$ cat src/rtl/mem_access_ctrl_pkg.sv
// Shared types for the memory-access stage: RV32I load/store funct3 encodings,
// controller states and the misalignment check used when MA_MISALIGN_TRAP_EN is defined.
package rv32i_types;

    typedef enum logic [2:0] {
        LB  = 3'b000,
        LH  = 3'b001,
        LW  = 3'b010,
        LBU = 3'b100,
        LHU = 3'b101
    } load_funct3_t;

    typedef enum logic [2:0] {
        SB = 3'b000,
        SH = 3'b001,
        SW = 3'b010
    } store_funct3_t;

endpackage

package mem_access_ctrl_pkg;

    import rv32i_types::*;

    typedef enum logic [1:0] {
        IDLE = 2'd0,
        BUSY = 2'd1,
        DONE = 2'd2
    } ma_state_t;

    // Word accesses must be word aligned; halfwords may not straddle the word boundary.
    function automatic logic ma_misaligned(input logic [2:0] funct3, input logic [1:0] off);
        logic r;
        case (funct3)
            LW:      r = (off != 2'b00);
            LH, LHU: r = (off == 2'b11);
            default: r = 1'b0;
        endcase
        return r;
    endfunction

endpackage

$ cat src/rtl/mem_access_ctrl_load_align.sv
// Combinational load aligner: shifts the addressed byte lane down and
// sign/zero-extends according to funct3 (unknown encodings behave as lw).
module load_align
    import rv32i_types::*;
#(
    parameter int XLEN = 32
) (
    input  logic [XLEN-1:0] i_rdata,
    input  logic [1:0]      i_off,
    input  logic [2:0]      i_funct3,
    output logic [XLEN-1:0] o_data
);

    logic [XLEN-1:0] w_shifted;

    // Lane shift followed by width/sign selection.
    always_comb begin
        w_shifted = i_rdata >> {i_off, 3'b000};
        case (i_funct3)
            LB:      o_data = {{(XLEN-8){w_shifted[7]}}, w_shifted[7:0]};
            LBU:     o_data = {{(XLEN-8){1'b0}}, w_shifted[7:0]};
            LH:      o_data = {{(XLEN-16){w_shifted[15]}}, w_shifted[15:0]};
            LHU:     o_data = {{(XLEN-16){1'b0}}, w_shifted[15:0]};
            default: o_data = w_shifted;
        endcase
    end

endmodule

$ cat src/rtl/mem_access_ctrl.sv
// Memory-access stage controller: one registered dcache request per load/store,
// stall until dmem_resp, one-cycle release. MA_MISALIGN_TRAP_EN adds the misaligned trap.
module mem_access_ctrl
    import rv32i_types::*;
    import mem_access_ctrl_pkg::*;
#(
    parameter int XLEN = 32
) (
    input  logic            clk,
    input  logic            rst,
    input  logic            valid_in,
    input  logic            is_load,
    input  logic            is_store,
    input  logic [2:0]      funct3,
    input  logic [XLEN-1:0] addr_in,
    input  logic [3:0]      mbe_in,
    input  logic [XLEN-1:0] store_data_in,
    input  logic [XLEN-1:0] dmem_rdata,
    input  logic            dmem_resp,
    output logic            dmem_read,
    output logic            dmem_write,
    output logic [XLEN-1:0] dmem_addr,
    output logic [XLEN-1:0] dmem_wdata,
    output logic [3:0]      dmem_mbe,
    output logic            ma_stall,
    output logic [XLEN-1:0] load_data,
    output logic            load_valid
`ifdef MA_MISALIGN_TRAP_EN
    ,
    output logic            misaligned
`endif
);

    ma_state_t       r_state;
    ma_state_t       w_next_state;
    logic            r_dmem_read;
    logic            r_dmem_write;
    logic [XLEN-1:0] r_dmem_addr;
    logic [XLEN-1:0] r_dmem_wdata;
    logic [3:0]      r_dmem_mbe;
    logic [XLEN-1:0] r_load_data;
    logic            r_load_valid;
    logic            r_misaligned;
    logic [1:0]      r_off;
    logic [2:0]      r_funct3;
    logic            r_is_load;
    logic            w_mem_op;
    logic            w_accept;
    logic            w_mis;
    logic            w_stall;
    logic [XLEN-1:0] w_load_ext;

    assign w_mem_op = valid_in && (is_load || is_store);
    assign w_accept = (r_state == IDLE) && w_mem_op;

`ifdef MA_MISALIGN_TRAP_EN
    assign w_mis      = ma_misaligned(funct3, addr_in[1:0]);
    assign misaligned = r_misaligned;
`else
    assign w_mis = 1'b0;
`endif

    load_align #(.XLEN(XLEN)) u_load_align (
        .i_rdata  (dmem_rdata),
        .i_off    (r_off),
        .i_funct3 (r_funct3),
        .o_data   (w_load_ext)
    );

    // State register.
    always_ff @(posedge clk) begin
        if (rst) begin
            r_state <= IDLE;
        end else begin
            r_state <= w_next_state;
        end
    end

    // Next-state logic; DONE never samples EX/MA since it still holds the serviced op.
    always_comb begin
        w_next_state = r_state;
        case (r_state)
            IDLE: begin
                if (w_accept) begin
                    w_next_state = w_mis ? DONE : BUSY;
                end else begin
                    w_next_state = IDLE;
                end
            end
            BUSY: begin
                if (dmem_resp) begin
                    w_next_state = DONE;
                end else begin
                    w_next_state = BUSY;
                end
            end
            DONE:    w_next_state = IDLE;
            default: w_next_state = IDLE;
        endcase
    end

    // Stall output: raised combinationally at acceptance so EX/MA freezes immediately.
    always_comb begin
        w_stall = 1'b0;
        case (r_state)
            IDLE:    w_stall = w_mem_op;
            BUSY:    w_stall = 1'b1;
            DONE:    w_stall = 1'b0;
            default: w_stall = 1'b0;
        endcase
    end

    // Request registers and latched instruction context.
    always_ff @(posedge clk) begin
        if (rst) begin
            r_dmem_read  <= 1'b0;
            r_dmem_write <= 1'b0;
            r_dmem_addr  <= '0;
            r_dmem_wdata <= '0;
            r_dmem_mbe   <= 4'b0000;
            r_load_data  <= '0;
            r_off        <= 2'b00;
            r_funct3     <= 3'b000;
            r_is_load    <= 1'b0;
        end else begin
            case (r_state)
                IDLE: begin
                    if (w_accept && !w_mis) begin
                        r_dmem_read  <= is_load;
                        r_dmem_write <= !is_load;
                        r_dmem_addr  <= {addr_in[XLEN-1:2], 2'b00};
                        r_dmem_wdata <= store_data_in << {addr_in[1:0], 3'b000};
                        r_dmem_mbe   <= mbe_in;
                        r_off        <= addr_in[1:0];
                        r_funct3     <= funct3;
                        r_is_load    <= is_load;
                    end
                end
                BUSY: begin
                    if (dmem_resp) begin
                        r_dmem_read  <= 1'b0;
                        r_dmem_write <= 1'b0;
                        if (r_is_load) begin
                            r_load_data <= w_load_ext;
                        end
                    end
                end
                default: ;
            endcase
        end
    end

    // One-cycle completion flags, both visible only in DONE.
    always_ff @(posedge clk) begin
        if (rst) begin
            r_load_valid <= 1'b0;
            r_misaligned <= 1'b0;
        end else begin
            r_load_valid <= (r_state == BUSY) && dmem_resp && r_is_load;
            r_misaligned <= w_accept && w_mis;
        end
    end

    assign dmem_read  = r_dmem_read;
    assign dmem_write = r_dmem_write;
    assign dmem_addr  = r_dmem_addr;
    assign dmem_wdata = r_dmem_wdata;
    assign dmem_mbe   = r_dmem_mbe;
    assign ma_stall   = w_stall;
    assign load_data  = r_load_data;
    assign load_valid = r_load_valid;

`ifndef MA_MISALIGN_TRAP_EN
    logic w_unused;
    assign w_unused = r_misaligned;
`endif

endmodule
$ cat config.mk
export PLATFORM = asap7
export DESIGN_NAME = mem_access_ctrl
export DESIGN_NICKNAME = d
export VERILOG_FILES = /design/src/rtl/mem_access_ctrl_pkg.sv /design/src/rtl/mem_access_ctrl_load_align.sv /design/src/rtl/mem_access_ctrl.sv
export SDC_FILE = /design/constraint.sdc
export NUM_CORES = 1
export LEC_CHECK = 0
export BUFFER_PORTS_ARGS = -buffer_cell BUFx2_ASAP7_75t_R
export CAP_MARGIN = 20
export CELL_PAD_IN_SITES_DETAIL_PLACEMENT = 1
export CELL_PAD_IN_SITES_GLOBAL_PLACEMENT = 1
export CORE_MARGIN = 1
export CORE_UTILIZATION = 25
export CORNER = BC
export CTS_CLUSTER_DIAMETER = 50
export CTS_CLUSTER_SIZE = 20
export DETAILED_ROUTE_END_ITERATION = 12
export PLACE_DENSITY = 0.58
export SLEW_MARGIN = 25
export SYNTH_ARGS = -nofsm -noshare
export SYNTH_HDL_FRONTEND = slang
export SYNTH_SLANG_ARGS = --single-unit
$ cat constraint.sdc
# times in ps, capacitances in fF
create_clock -name clk -period 270 [get_ports clk]
set_clock_uncertainty 5 [all_clocks]
set_input_delay 13.5 -clock clk [delete_from_list [all_inputs] [get_ports clk]]
set_output_delay 13.5 -clock clk [all_outputs]
set_load 1 [all_outputs]
==> results.tsv, run 1 <==
stage	metric	value	unit
run_status	status	finished clean	
clock_network	TritonCTS clock tree	done	
sta	Max-slew headroom	60.9	%
floorplan	io pins	213	
power_and_ir_drop	Peak VDD IR	3.36	mV
setup_path	Crit. Startpoint	r_state[1]	
power_and_ir_drop	Static Leak	67.6	nW
clock_network	setup bufs post-CTS	0	
setup_path	r2r worst-path depth	4	
power_and_ir_drop	pwr dens	13400	nW/um^2
job	max_cap viols	0	
synthesis	Post-synth ARST share	0	%
setup_path	CP max stage delay	50	ps
clock_network	Sink Count	109	
setup_path	startpoint types	flop	
global_route	grt ovf	0	
setup_path	Critical R2R Capture	dmem_mbe[0]	
clock_network	CTS Buffer Depth	2	
synthesis	Netlist cell types	26	
placed_design	DP HPWL	1730	um
finish	Final Cell Area	108	um^2
setup_path	Slowest-stage cell, CP	DFFHQNx1	
placed_design	Post-DP Area	97.7	um^2
floorplan	die footprint	397	um^2
finish	commonest non-fill, non-tap cell in the layout	BUFx2	
detailed_routing	DRT antenna net count	0	
finish	fin nets	1070	
finish	Layout area overhead	34.4	%
sta	RSZ-0062 raised after global routing	false	
finish	# fillers	1949	
detailed_routing	1st-pass router iterations	4	
finish	diode count	0	
placed_design	IO Port Bufs	210	
sta	min Tclk post-route	225	ps
setup_path	WP depth	4	
floorplan	core box area	319	um^2
floorplan	Starting Density	25.2	%
floorplan	Die Height	19.9	um
detailed_routing	DR vias	6937	
setup_path	WP data required	310	ps
detailed_routing	drt initial violations	110	
finish	share of post-route cells with drive strength above 1	57.5	%
detailed_routing	top layer used by detailed routing	M5	
setup_path	Buf/Inv on CP	1	
global_route	global-route wire length before repair	3550	um
finish	most frequent cells in the layout	BUFx2, INVx1, DFFHQNx1, OA211x2, AO21x1	
synthesis	Top FF cell, synth	DFFHQNx1	
setup_path	CP Capture Point	dmem_mbe[0]	
clock_network	clock root cell	BUFx4	
clock_network	clock latency on the worst-skew pair	52	ps
sta	Final Slew Violations	0	
sta	Final Hold Viols	0	
power_and_ir_drop	total power	1.45	mW
synthesis	synth warn	1	
clock_network	total CTS buffers	9	
floorplan	Die W	19.9	um
synthesis	syn_area_per_cell	0.121	um^2
global_route	vias in the first global route	6826	
finish	final std cells w/o fill	1098	
finish	final core occ	33.9	%
detailed_routing	wire per inst	2.17	um
detailed_routing	M4 Wirelength	236	um
setup_path	CP endpoint kind	flop	
global_route	pin count of the biggest net entering global routing	67	
floorplan	Rows	66	
setup_path	reg2reg setup slack	45	ps
detailed_routing	Vias/cell	6.32	
setup_path	Worst EP arrival	265	ps
global_route	gr usage total	7.23	%
sta	Slew @ Worst Pin	125	ps
synthesis	Seq cells post-synth	109	
sta	Tcrit/Tclk final	83.3	%
setup_path	CP cell instances	AND3x1, OA21x2, BUFx24, OA211x2	
clock_network	Worst-path clk slew	27	ps
placed_design	Routability Congestion	0.543	
setup_path	Max FO, Critical Path	66	
synthesis	post-synthesis cell area	80.4	um^2
setup_path	type of the worst setup path	flop to flop	
sta	Final TNS setup	0	ps
sta	fmax	4450	MHz
placed_design	cell count after placement	974	
setup_path	RR Startpoint	r_state[1]	
clock_network	CTS H-tree lvls	3	
synthesis	gate count after technology mapping	664	
detailed_routing	WL M2	977	um
min_path	Hold Path Class	input port to flop	
sta	# setup viols final	0	
synthesis	Seq/Total Area, Yosys	39.5	%
detailed_routing	WL final	2380	um
setup_path	CP top delay family	compound AO/OA/AOI/OAI gates	
detailed_routing	routed wl M3	1030	um
detailed_routing	drc violations	0	
-- report_power, final --
| group | switching [mW] | internal [mW] | total (mW) |
|---|---|---|---|
| sequential | 0.0153 | 0.654 | 0.669 |
| combinational | 0.174 | 0.210 | 0.384 |
| clock | 0.240 | 0.158 | 0.397 |
-- through the flow --
stage               worst slack, ps  hold WS [ps]
detailed placement             60.7          31.1
floorplan                      80.9          16.0
global route                   34.6        0.0607
global placement               63.4          31.2
CTS                            46.6        0.0978
finish                         45.2          1.14
-- per-layer routing --
metal | track usage (%) | vias up
M1 | - | 2789
M2 | 16.1 | 3669
M3 | 13.5 | 358
M4 | 3.48 | 121
M5 | 2.36 | 0
M6 | 0 | 0
M7 | 0 | -
-- cell usage after synthesis (all sizes together), types with 5 or more instances --
cell,instances,area [um^2]
DFFHQN,109,31.8
AOI221,8,1.63
OR3,11,0.962
AND3,5,0.437
OA211,88,10.3
AOI21,9,1.05
NAND2,54,4.72
NOR2,11,0.962
OR2,43,3.76
AND2,52,4.61
BUF,49,3.78
INV,118,5.18
AO21,58,5.07
OA21,18,1.84
AO221,9,1.31
AO22,16,2.10
-- flip-flops by register name (all words and copies together), names as in the netlist --
register    flops
load_valid      1
r_state         2
dmem_write      1
dmem_wdata     32
r_is_load       1
dmem_read       1
r_funct3        3
dmem_addr      30
r_off           2
load_data      32
dmem_mbe        4
-- timing repair --
action,in CTS,in global routing
gates resized for setup,0,0
endpoints found under the hold margin,83,7
hold buffers,101,7
-- worst min path at each step --
stage,depth (start not counted),slack [ps],to,startpoint
4_1_cts,4,0.1,dmem_addr[30],addr_in[30]
5_1_grt,5,0.06,load_data[15],dmem_rdata[31]
3_5_place_dp,2,31,r_funct3[2],funct3[2]
6_report,5,1,load_data[11],dmem_rdata[19]
2_1_floorplan,2,16,dmem_write,is_load
3_3_place_gp,2,31,r_funct3[2],funct3[2]
-- tightest hold or removal path: cells and delay by family --
| kind | cells | cell delay [ps] |
|---|---|---|
| simple gates | 1 | 8 |
| compound gates | 3 | 38 |
| buf+inv | 1 | 12 |
-- logic make-up (layout without fill, tap and decap cells) --
logic type / count (synthesis) / after routing / share of synthesized area, %
compound gates: 209 / 209 / 29.5
buf+inv: 167 / 468 / 11.1
flops: 109 / 109 / 39.5
other cells: 1 / 2 / 0.0544
simple gates: 178 / 178 / 19.8
-- area by class of cell --
| type | instances | area (um^2) | area share [%] |
|---|---|---|---|
| Multi-Input combinational cell | 387 | 39.6 | 36.7 |
| Timing Repair Buffer | 334 | 25.0 | 23.2 |
| Clock buffer | 11 | 1.47 | 1.36 |
| Sequential cell | 109 | 31.8 | 29.4 |
| Inverter | 118 | 5.19 | 4.80 |
| Tie cell | 2 | 0.0875 | 0.0809 |
| Clock inverter | 5 | 1.01 | 0.931 |
| Tap cell | 132 | 3.85 | 3.56 |
No activity file was read; power rests on OpenSTA's default activity.
==> inputs of run 2 (changes only) <==
==> constraint.sdc (replaced) <==
# times in ps, capacitances in fF
create_clock -name clk -period 230 [get_ports clk]
set_clock_uncertainty 5 [all_clocks]
set_input_delay 11.5 -clock clk [delete_from_list [all_inputs] [get_ports clk]]
set_output_delay 11.5 -clock clk [all_outputs]
set_load 1 [all_outputs]
==> run 2 against run 1 <==
Critical path depth up 1. Routed wire length up 3.7%. Combinational power up 22%. Sequential power up 17%. First-iteration DRC count up 39%. Via count up 2.2%. Total power up 23%. Highest routed layer unchanged. Final cell count up 4.2%. Flip-flop and latch count unchanged. Non-clock buffer count up 46.
==> results.tsv, run 2 (synthesis gave the netlist of run 1 again) <==
stage	metric	value	unit	change
detailed_routing	1st-pass router iterations	4		unchanged
global_route	vias in the first global route	7025		+2.9%
finish	multi-input logic area	39.8	um^2	+0.29%
detailed_routing	drc violations	0		unchanged
detailed_routing	WL final	2470	um	+3.7%
placed_design	DP HPWL	1760	um	+2.0%
floorplan	io pins	213		unchanged
finish	Final Cell Area	111	um^2	+3.1%
job	max_cap viols	0		unchanged
clock_network	clock latency on the worst-skew pair	52	ps	about the same
setup_path	type of the worst setup path	flop to output port		
detailed_routing	drt initial violations	153		+39%
finish	diode count	0		unchanged
detailed_routing	wire per inst	2.16	um	-0.47%
finish	most frequent cells in the layout	BUFx2, INVx1, DFFHQNx1, OA211x2, AO21x1		
global_route	grt ovf	0		unchanged
sta	RSZ-0062 raised after global routing	false		
sta	min Tclk post-route	215	ps	
floorplan	Die Height	19.9	um	unchanged
floorplan	core box area	319	um^2	unchanged
finish	Layout area overhead	38.6	%	
setup_path	WP data required	214	ps	-96 ps
setup_path	Worst EP arrival	199	ps	-66 ps
finish	# fillers	2034		+4.4%
global_route	pin count of the biggest net entering global routing	48		-28%
floorplan	die footprint	397	um^2	unchanged
detailed_routing	DRT antenna net count	0		unchanged
placed_design	Routability Congestion	0.560		+3.1%
sta	Tcrit/Tclk final	93.7	%	
clock_network	Sink Count	109		unchanged
clock_network	total CTS buffers	9		unchanged
sta	Final TNS setup	0	ps	unchanged
floorplan	Starting Density	25.2	%	unchanged
global_route	global-route wire length before repair	3680	um	+3.6%
min_path	Hold Path Class	input port to flop		
setup_path	CP endpoint kind	output port		
power_and_ir_drop	pwr dens	16000	nW/um^2	+19%
placed_design	Post-DP Area	98.0	um^2	+0.30%
run_status	status	finished clean		
finish	fin nets	1116		+4.3%
global_route	gr usage total	7.48	%	+0.25 points
setup_path	startpoint types	flop		
clock_network	clock root cell	BUFx4		
sta	Max-slew headroom	74.9	%	+14 points
sta	# setup viols final	0		unchanged
finish	Seq. cell area	31.8	um^2	unchanged
setup_path	Max FO, Critical Path	47		-29%
sta	fmax	4640	MHz	
sta	Final Slew Violations	0		unchanged
floorplan	Die W	19.9	um	unchanged
clock_network	CTS Buffer Depth	2		unchanged
power_and_ir_drop	Static Leak	70.6	nW	+4.4%
detailed_routing	DR vias	7092		+2.2%
clock_network	Worst-path clk slew	27	ps	about the same
placed_design	IO Port Bufs	210		unchanged
floorplan	Rows	66		unchanged
clock_network	TritonCTS clock tree	done		
sta	Final Hold Viols	0		unchanged
finish	commonest non-fill, non-tap cell in the layout	BUFx2		
sta	Slew @ Worst Pin	80.4	ps	-44.9 ps
power_and_ir_drop	Peak VDD IR	3.23	mV	-3.9%
clock_network	CTS H-tree lvls	3		unchanged
detailed_routing	Vias/cell	6.20		-1.9%
finish	share of post-route cells with drive strength above 1	59.5	%	+2.0 points
run 2: changes by cell type in the layout (fill, tap and decap cells not counted), sizes merged:
cell / previous run / this run
BUF: 345 / 392
CKINVDC: 2 / 0
INV: 121 / 122
run 2: path summary, 6_finish.rpt:
path / from / endpoint / slack [ps] / depth (start not counted)
worst max register to register: r_state[0] / load_data[28] / 20 / 7
worst max-delay path: r_state[1] / ma_stall / 15 / 5
worst min register to register: load_data[8] / load_data[8] / 39 / 1
worst min-delay path: dmem_rdata[24] / load_data[8] / 2 / 5
run 2: final cells by class:
class,instances,area share (%)
Tie cell,2,0.0785
Timing Repair Buffer,380,25.5
Clock inverter,4,0.445
Inverter,118,4.66
Sequential cell,109,28.5
Clock buffer,12,1.71
Multi-Input combinational cell,387,35.7
Tap cell,132,3.45
run 2: timing repair:
| action | CTS | global route |
|---|---|---|
| hold endpoints to repair | 93 | 3 |
| endpoints found under the setup margin | 1 | 1 |
| gates cloned | 0 | 0 |
| gates resized for setup | 3 | 1 |
| setup buffers | 2 | 0 |
| hold buffers | 143 | 3 |
run 2: per-layer routing:
layer	routed length (um)	global-route usage (%)	part of all wire [%]
M5	114	2.28	4.6
M7	0	0	0
M4	222	3.29	9.0
M6	0	0	0
M2	1040	17.0	42
M3	1090	14.0	44
run 2: metrics by stage:
stage	util (%)	power, mW	cells	hold WS (ps)	setup WS (ps)
2_1_floorplan	-	1.10	665	14.0	40.9
3_3_place_gp	30.8	1.23	980	29.6	29.2
5_1_grt	35.0	1.83	1144	0.122	1.47
4_1_cts	34.9	1.79	1141	0.0405	2.42
3_5_place_dp	30.8	1.23	980	29.5	29.3
6_report	35.0	1.78	1144	1.71	14.6
run 2: critical path, stage by stage, from the launching register on:
cell      delay, ps
DFFHQNx1         44
AND3x4           24
OA21x2           22
BUFx12f          20
AO21x1           17
BUFx2            15
run 2: where the power goes:
| part | internal [mW] | switching (mW) |
|---|---|---|
| Sequential | 0.768 | 0.0182 |
| Clock | 0.239 | 0.286 |
| Combinational | 0.258 | 0.209 |
| Total | 1.27 | 0.513 |
==> inputs of run 3 (changes only) <==
--- a/config.mk
+++ b/config.mk
@@ -15,7 +15,7 @@
 export CTS_CLUSTER_DIAMETER = 50
 export CTS_CLUSTER_SIZE = 20
 export DETAILED_ROUTE_END_ITERATION = 12
-export PLACE_DENSITY = 0.58
+export PLACE_DENSITY_LB_ADDON = 0.1
 export SLEW_MARGIN = 25
 export SYNTH_ARGS = -nofsm -noshare
 export SYNTH_HDL_FRONTEND = slang
==> run 3 against run 2 <==
Worst setup slack worse by 1.4 ps. Via count down 2.6%. Critical endpoint unchanged. Critical path depth unchanged. Total power down 3.4%. Global-route usage down 0.19 points. Clock power down 9.0%. Die area unchanged.
==> results.tsv, run 3 (synthesis gave the netlist of run 1 again) <==
stage	metric	value	unit	change
placed_design	cell count after placement	976		-0.41%
min_path	Hold Path Class	input port to flop		
placed_design	Routability Congestion	0.538		-4.0%
setup_path	Worst EP arrival	200	ps	about the same
floorplan	die footprint	397	um^2	unchanged
clock_network	clock root cell	BUFx4		
power_and_ir_drop	Static Leak	68.5	nW	-2.9%
detailed_routing	WL final	2420	um	-2.1%
global_route	global-route wire length before repair	3630	um	-1.4%
global_route	vias in the first global route	7039		+0.20%
detailed_routing	routed wl M3	1130	um	+3.5%
power_and_ir_drop	total power	1.72	mW	-3.4%
floorplan	Die Height	19.9	um	unchanged
placed_design	IO Port Bufs	210		unchanged
floorplan	Die W	19.9	um	unchanged
global_route	gr usage total	7.29	%	-0.19 points
finish	share of post-route cells with drive strength above 1	58.1	%	-1.4 points
clock_network	clock latency on the worst-skew pair	50	ps	-2 ps
finish	final std cells w/o fill	1110		-3.0%
detailed_routing	drt initial violations	124		-19%
clock_network	Sink Count	109		unchanged
setup_path	Critical R2R Capture	load_data[20]		
sta	min Tclk post-route	217	ps	+1.40 ps
setup_path	startpoint types	flop		
detailed_routing	Vias/cell	6.23		+0.43%
setup_path	reg2reg setup slack	17	ps	-3 ps
setup_path	RR Startpoint	r_off[0]		
sta	Slew @ Worst Pin	76.5	ps	-3.86 ps
detailed_routing	DR vias	6911		-2.6%
setup_path	CP Capture Point	ma_stall		
power_and_ir_drop	Peak VDD IR	4.23	mV	+31%
detailed_routing	drc violations	0		unchanged
detailed_routing	top layer used by detailed routing	M5		
finish	diode count	0		unchanged
clock_network	TritonCTS clock tree	done		
floorplan	Starting Density	25.2	%	unchanged
detailed_routing	DRT antenna net count	0		unchanged
placed_design	DP HPWL	1830	um	+3.7%
sta	Final Hold Viols	0		unchanged
global_route	grt ovf	0		unchanged
sta	fmax	4610	MHz	-0.65%
sta	Final TNS setup	0	ps	unchanged
floorplan	core box area	319	um^2	unchanged
power_and_ir_drop	pwr dens	15800	nW/um^2	-0.95%
finish	commonest non-fill, non-tap cell in the layout	BUFx2		
setup_path	WP data required	214	ps	about the same
clock_network	CTS Buffer Depth	2		unchanged
detailed_routing	wire per inst	2.18	um	+0.89%
detailed_routing	M4 Wirelength	183	um	-18%
job	max_cap viols	0		unchanged
finish	final core occ	34.1	%	-0.87 points
floorplan	Rows	66		unchanged
finish	most frequent cells in the layout	BUFx2, INVx1, DFFHQNx1, OA211x2, AO21x1		
sta	Tcrit/Tclk final	94.3	%	+0.61 points
finish	Layout area overhead	35.2	%	
detailed_routing	1st-pass router iterations	4		unchanged
floorplan	io pins	213		unchanged
finish	fin nets	1083		-3.0%
detailed_routing	WL M2	980	um	-6.0%
clock_network	Worst-path clk slew	25	ps	-2 ps
run_status	status	finished clean		
sta	RSZ-0062 raised after global routing	false		
setup_path	r2r worst-path depth	5		-2
setup_path	CP endpoint kind	output port		
sta	Max-slew headroom	76.1	%	+1.2 points
setup_path	type of the worst setup path	flop to output port		
sta	# setup viols final	0		unchanged
clock_network	total CTS buffers	9		unchanged
setup_path	Max FO, Critical Path	62		+32%
clock_network	CTS H-tree lvls	3		unchanged
sta	final hold slack	1.94	ps	+0.234 ps
setup_path	Crit. Startpoint	r_state[0]		
global_route	pin count of the biggest net entering global routing	63		+31%
sta	Final Slew Violations	0		unchanged
[run 3: worst min path at each step]
stage / start / endpoint / slack (ps) / cells past startpoint
after global placement: funct3[2] / r_funct3[2] / 31 / 2
after global routing: addr_in[22] / dmem_addr[22] / 0.01 / 4
after CTS: addr_in[21] / dmem_addr[21] / 0.006 / 4
final: dmem_rdata[19] / load_data[11] / 2 / 5
after floorplan: is_load / dmem_write / 14 / 2
after detailed placement: funct3[0] / r_funct3[0] / 31 / 2
[run 3: stage by stage]
stage	setup slack [ps]	cell area (um^2)
floorplan	40.9	80.5
global placement	20.8	97.6
detailed placement	15.7	97.6
CTS	0.547	108
global route	1.08	109
finish	13.2	109
[run 3: cell type report]
type | instances | area (um^2)
Tie cell | 2 | 0.0875
Multi-Input combinational cell | 387 | 39.8
Fill cell | 2006 | 210
Tap cell | 132 | 3.85
Clock buffer | 12 | 1.87
Clock inverter | 3 | 0.277
Inverter | 118 | 5.19
Sequential cell | 109 | 31.8
Timing Repair Buffer | 347 | 25.9
[run 3: power by group]
part	internal (mW)	leakage (nW)	switching, mW
Combinational	0.248	48.9	0.205
Sequential	0.768	17.8	0.0191
Clock	0.225	1.85	0.253
Total	1.24	68.5	0.477
[run 3: timing repair]
action / 4_1_cts / 5_1_grt
setup endpoints to repair: 1 / 1
endpoints found under the hold margin: 86 / 9
setup buffers: 1 / 1
resized for setup: 3 / 2
hold buffers: 108 / 9
[run 3: per-layer routing]
layer	global-route usage [%]	vias to the layer above
M1	-	2814
M2	15.9	3645
M3	14.8	324
M4	2.66	128
M5	2.08	0
M6	0	0
M7	0	-
[run 3: critical path: stages (launching register included)]
cell and delay (ps):
DFFHQNx1 47, AND3x4 26, OA21x2 22, BUFx12f 20, AO21x1 16, BUFx2 15
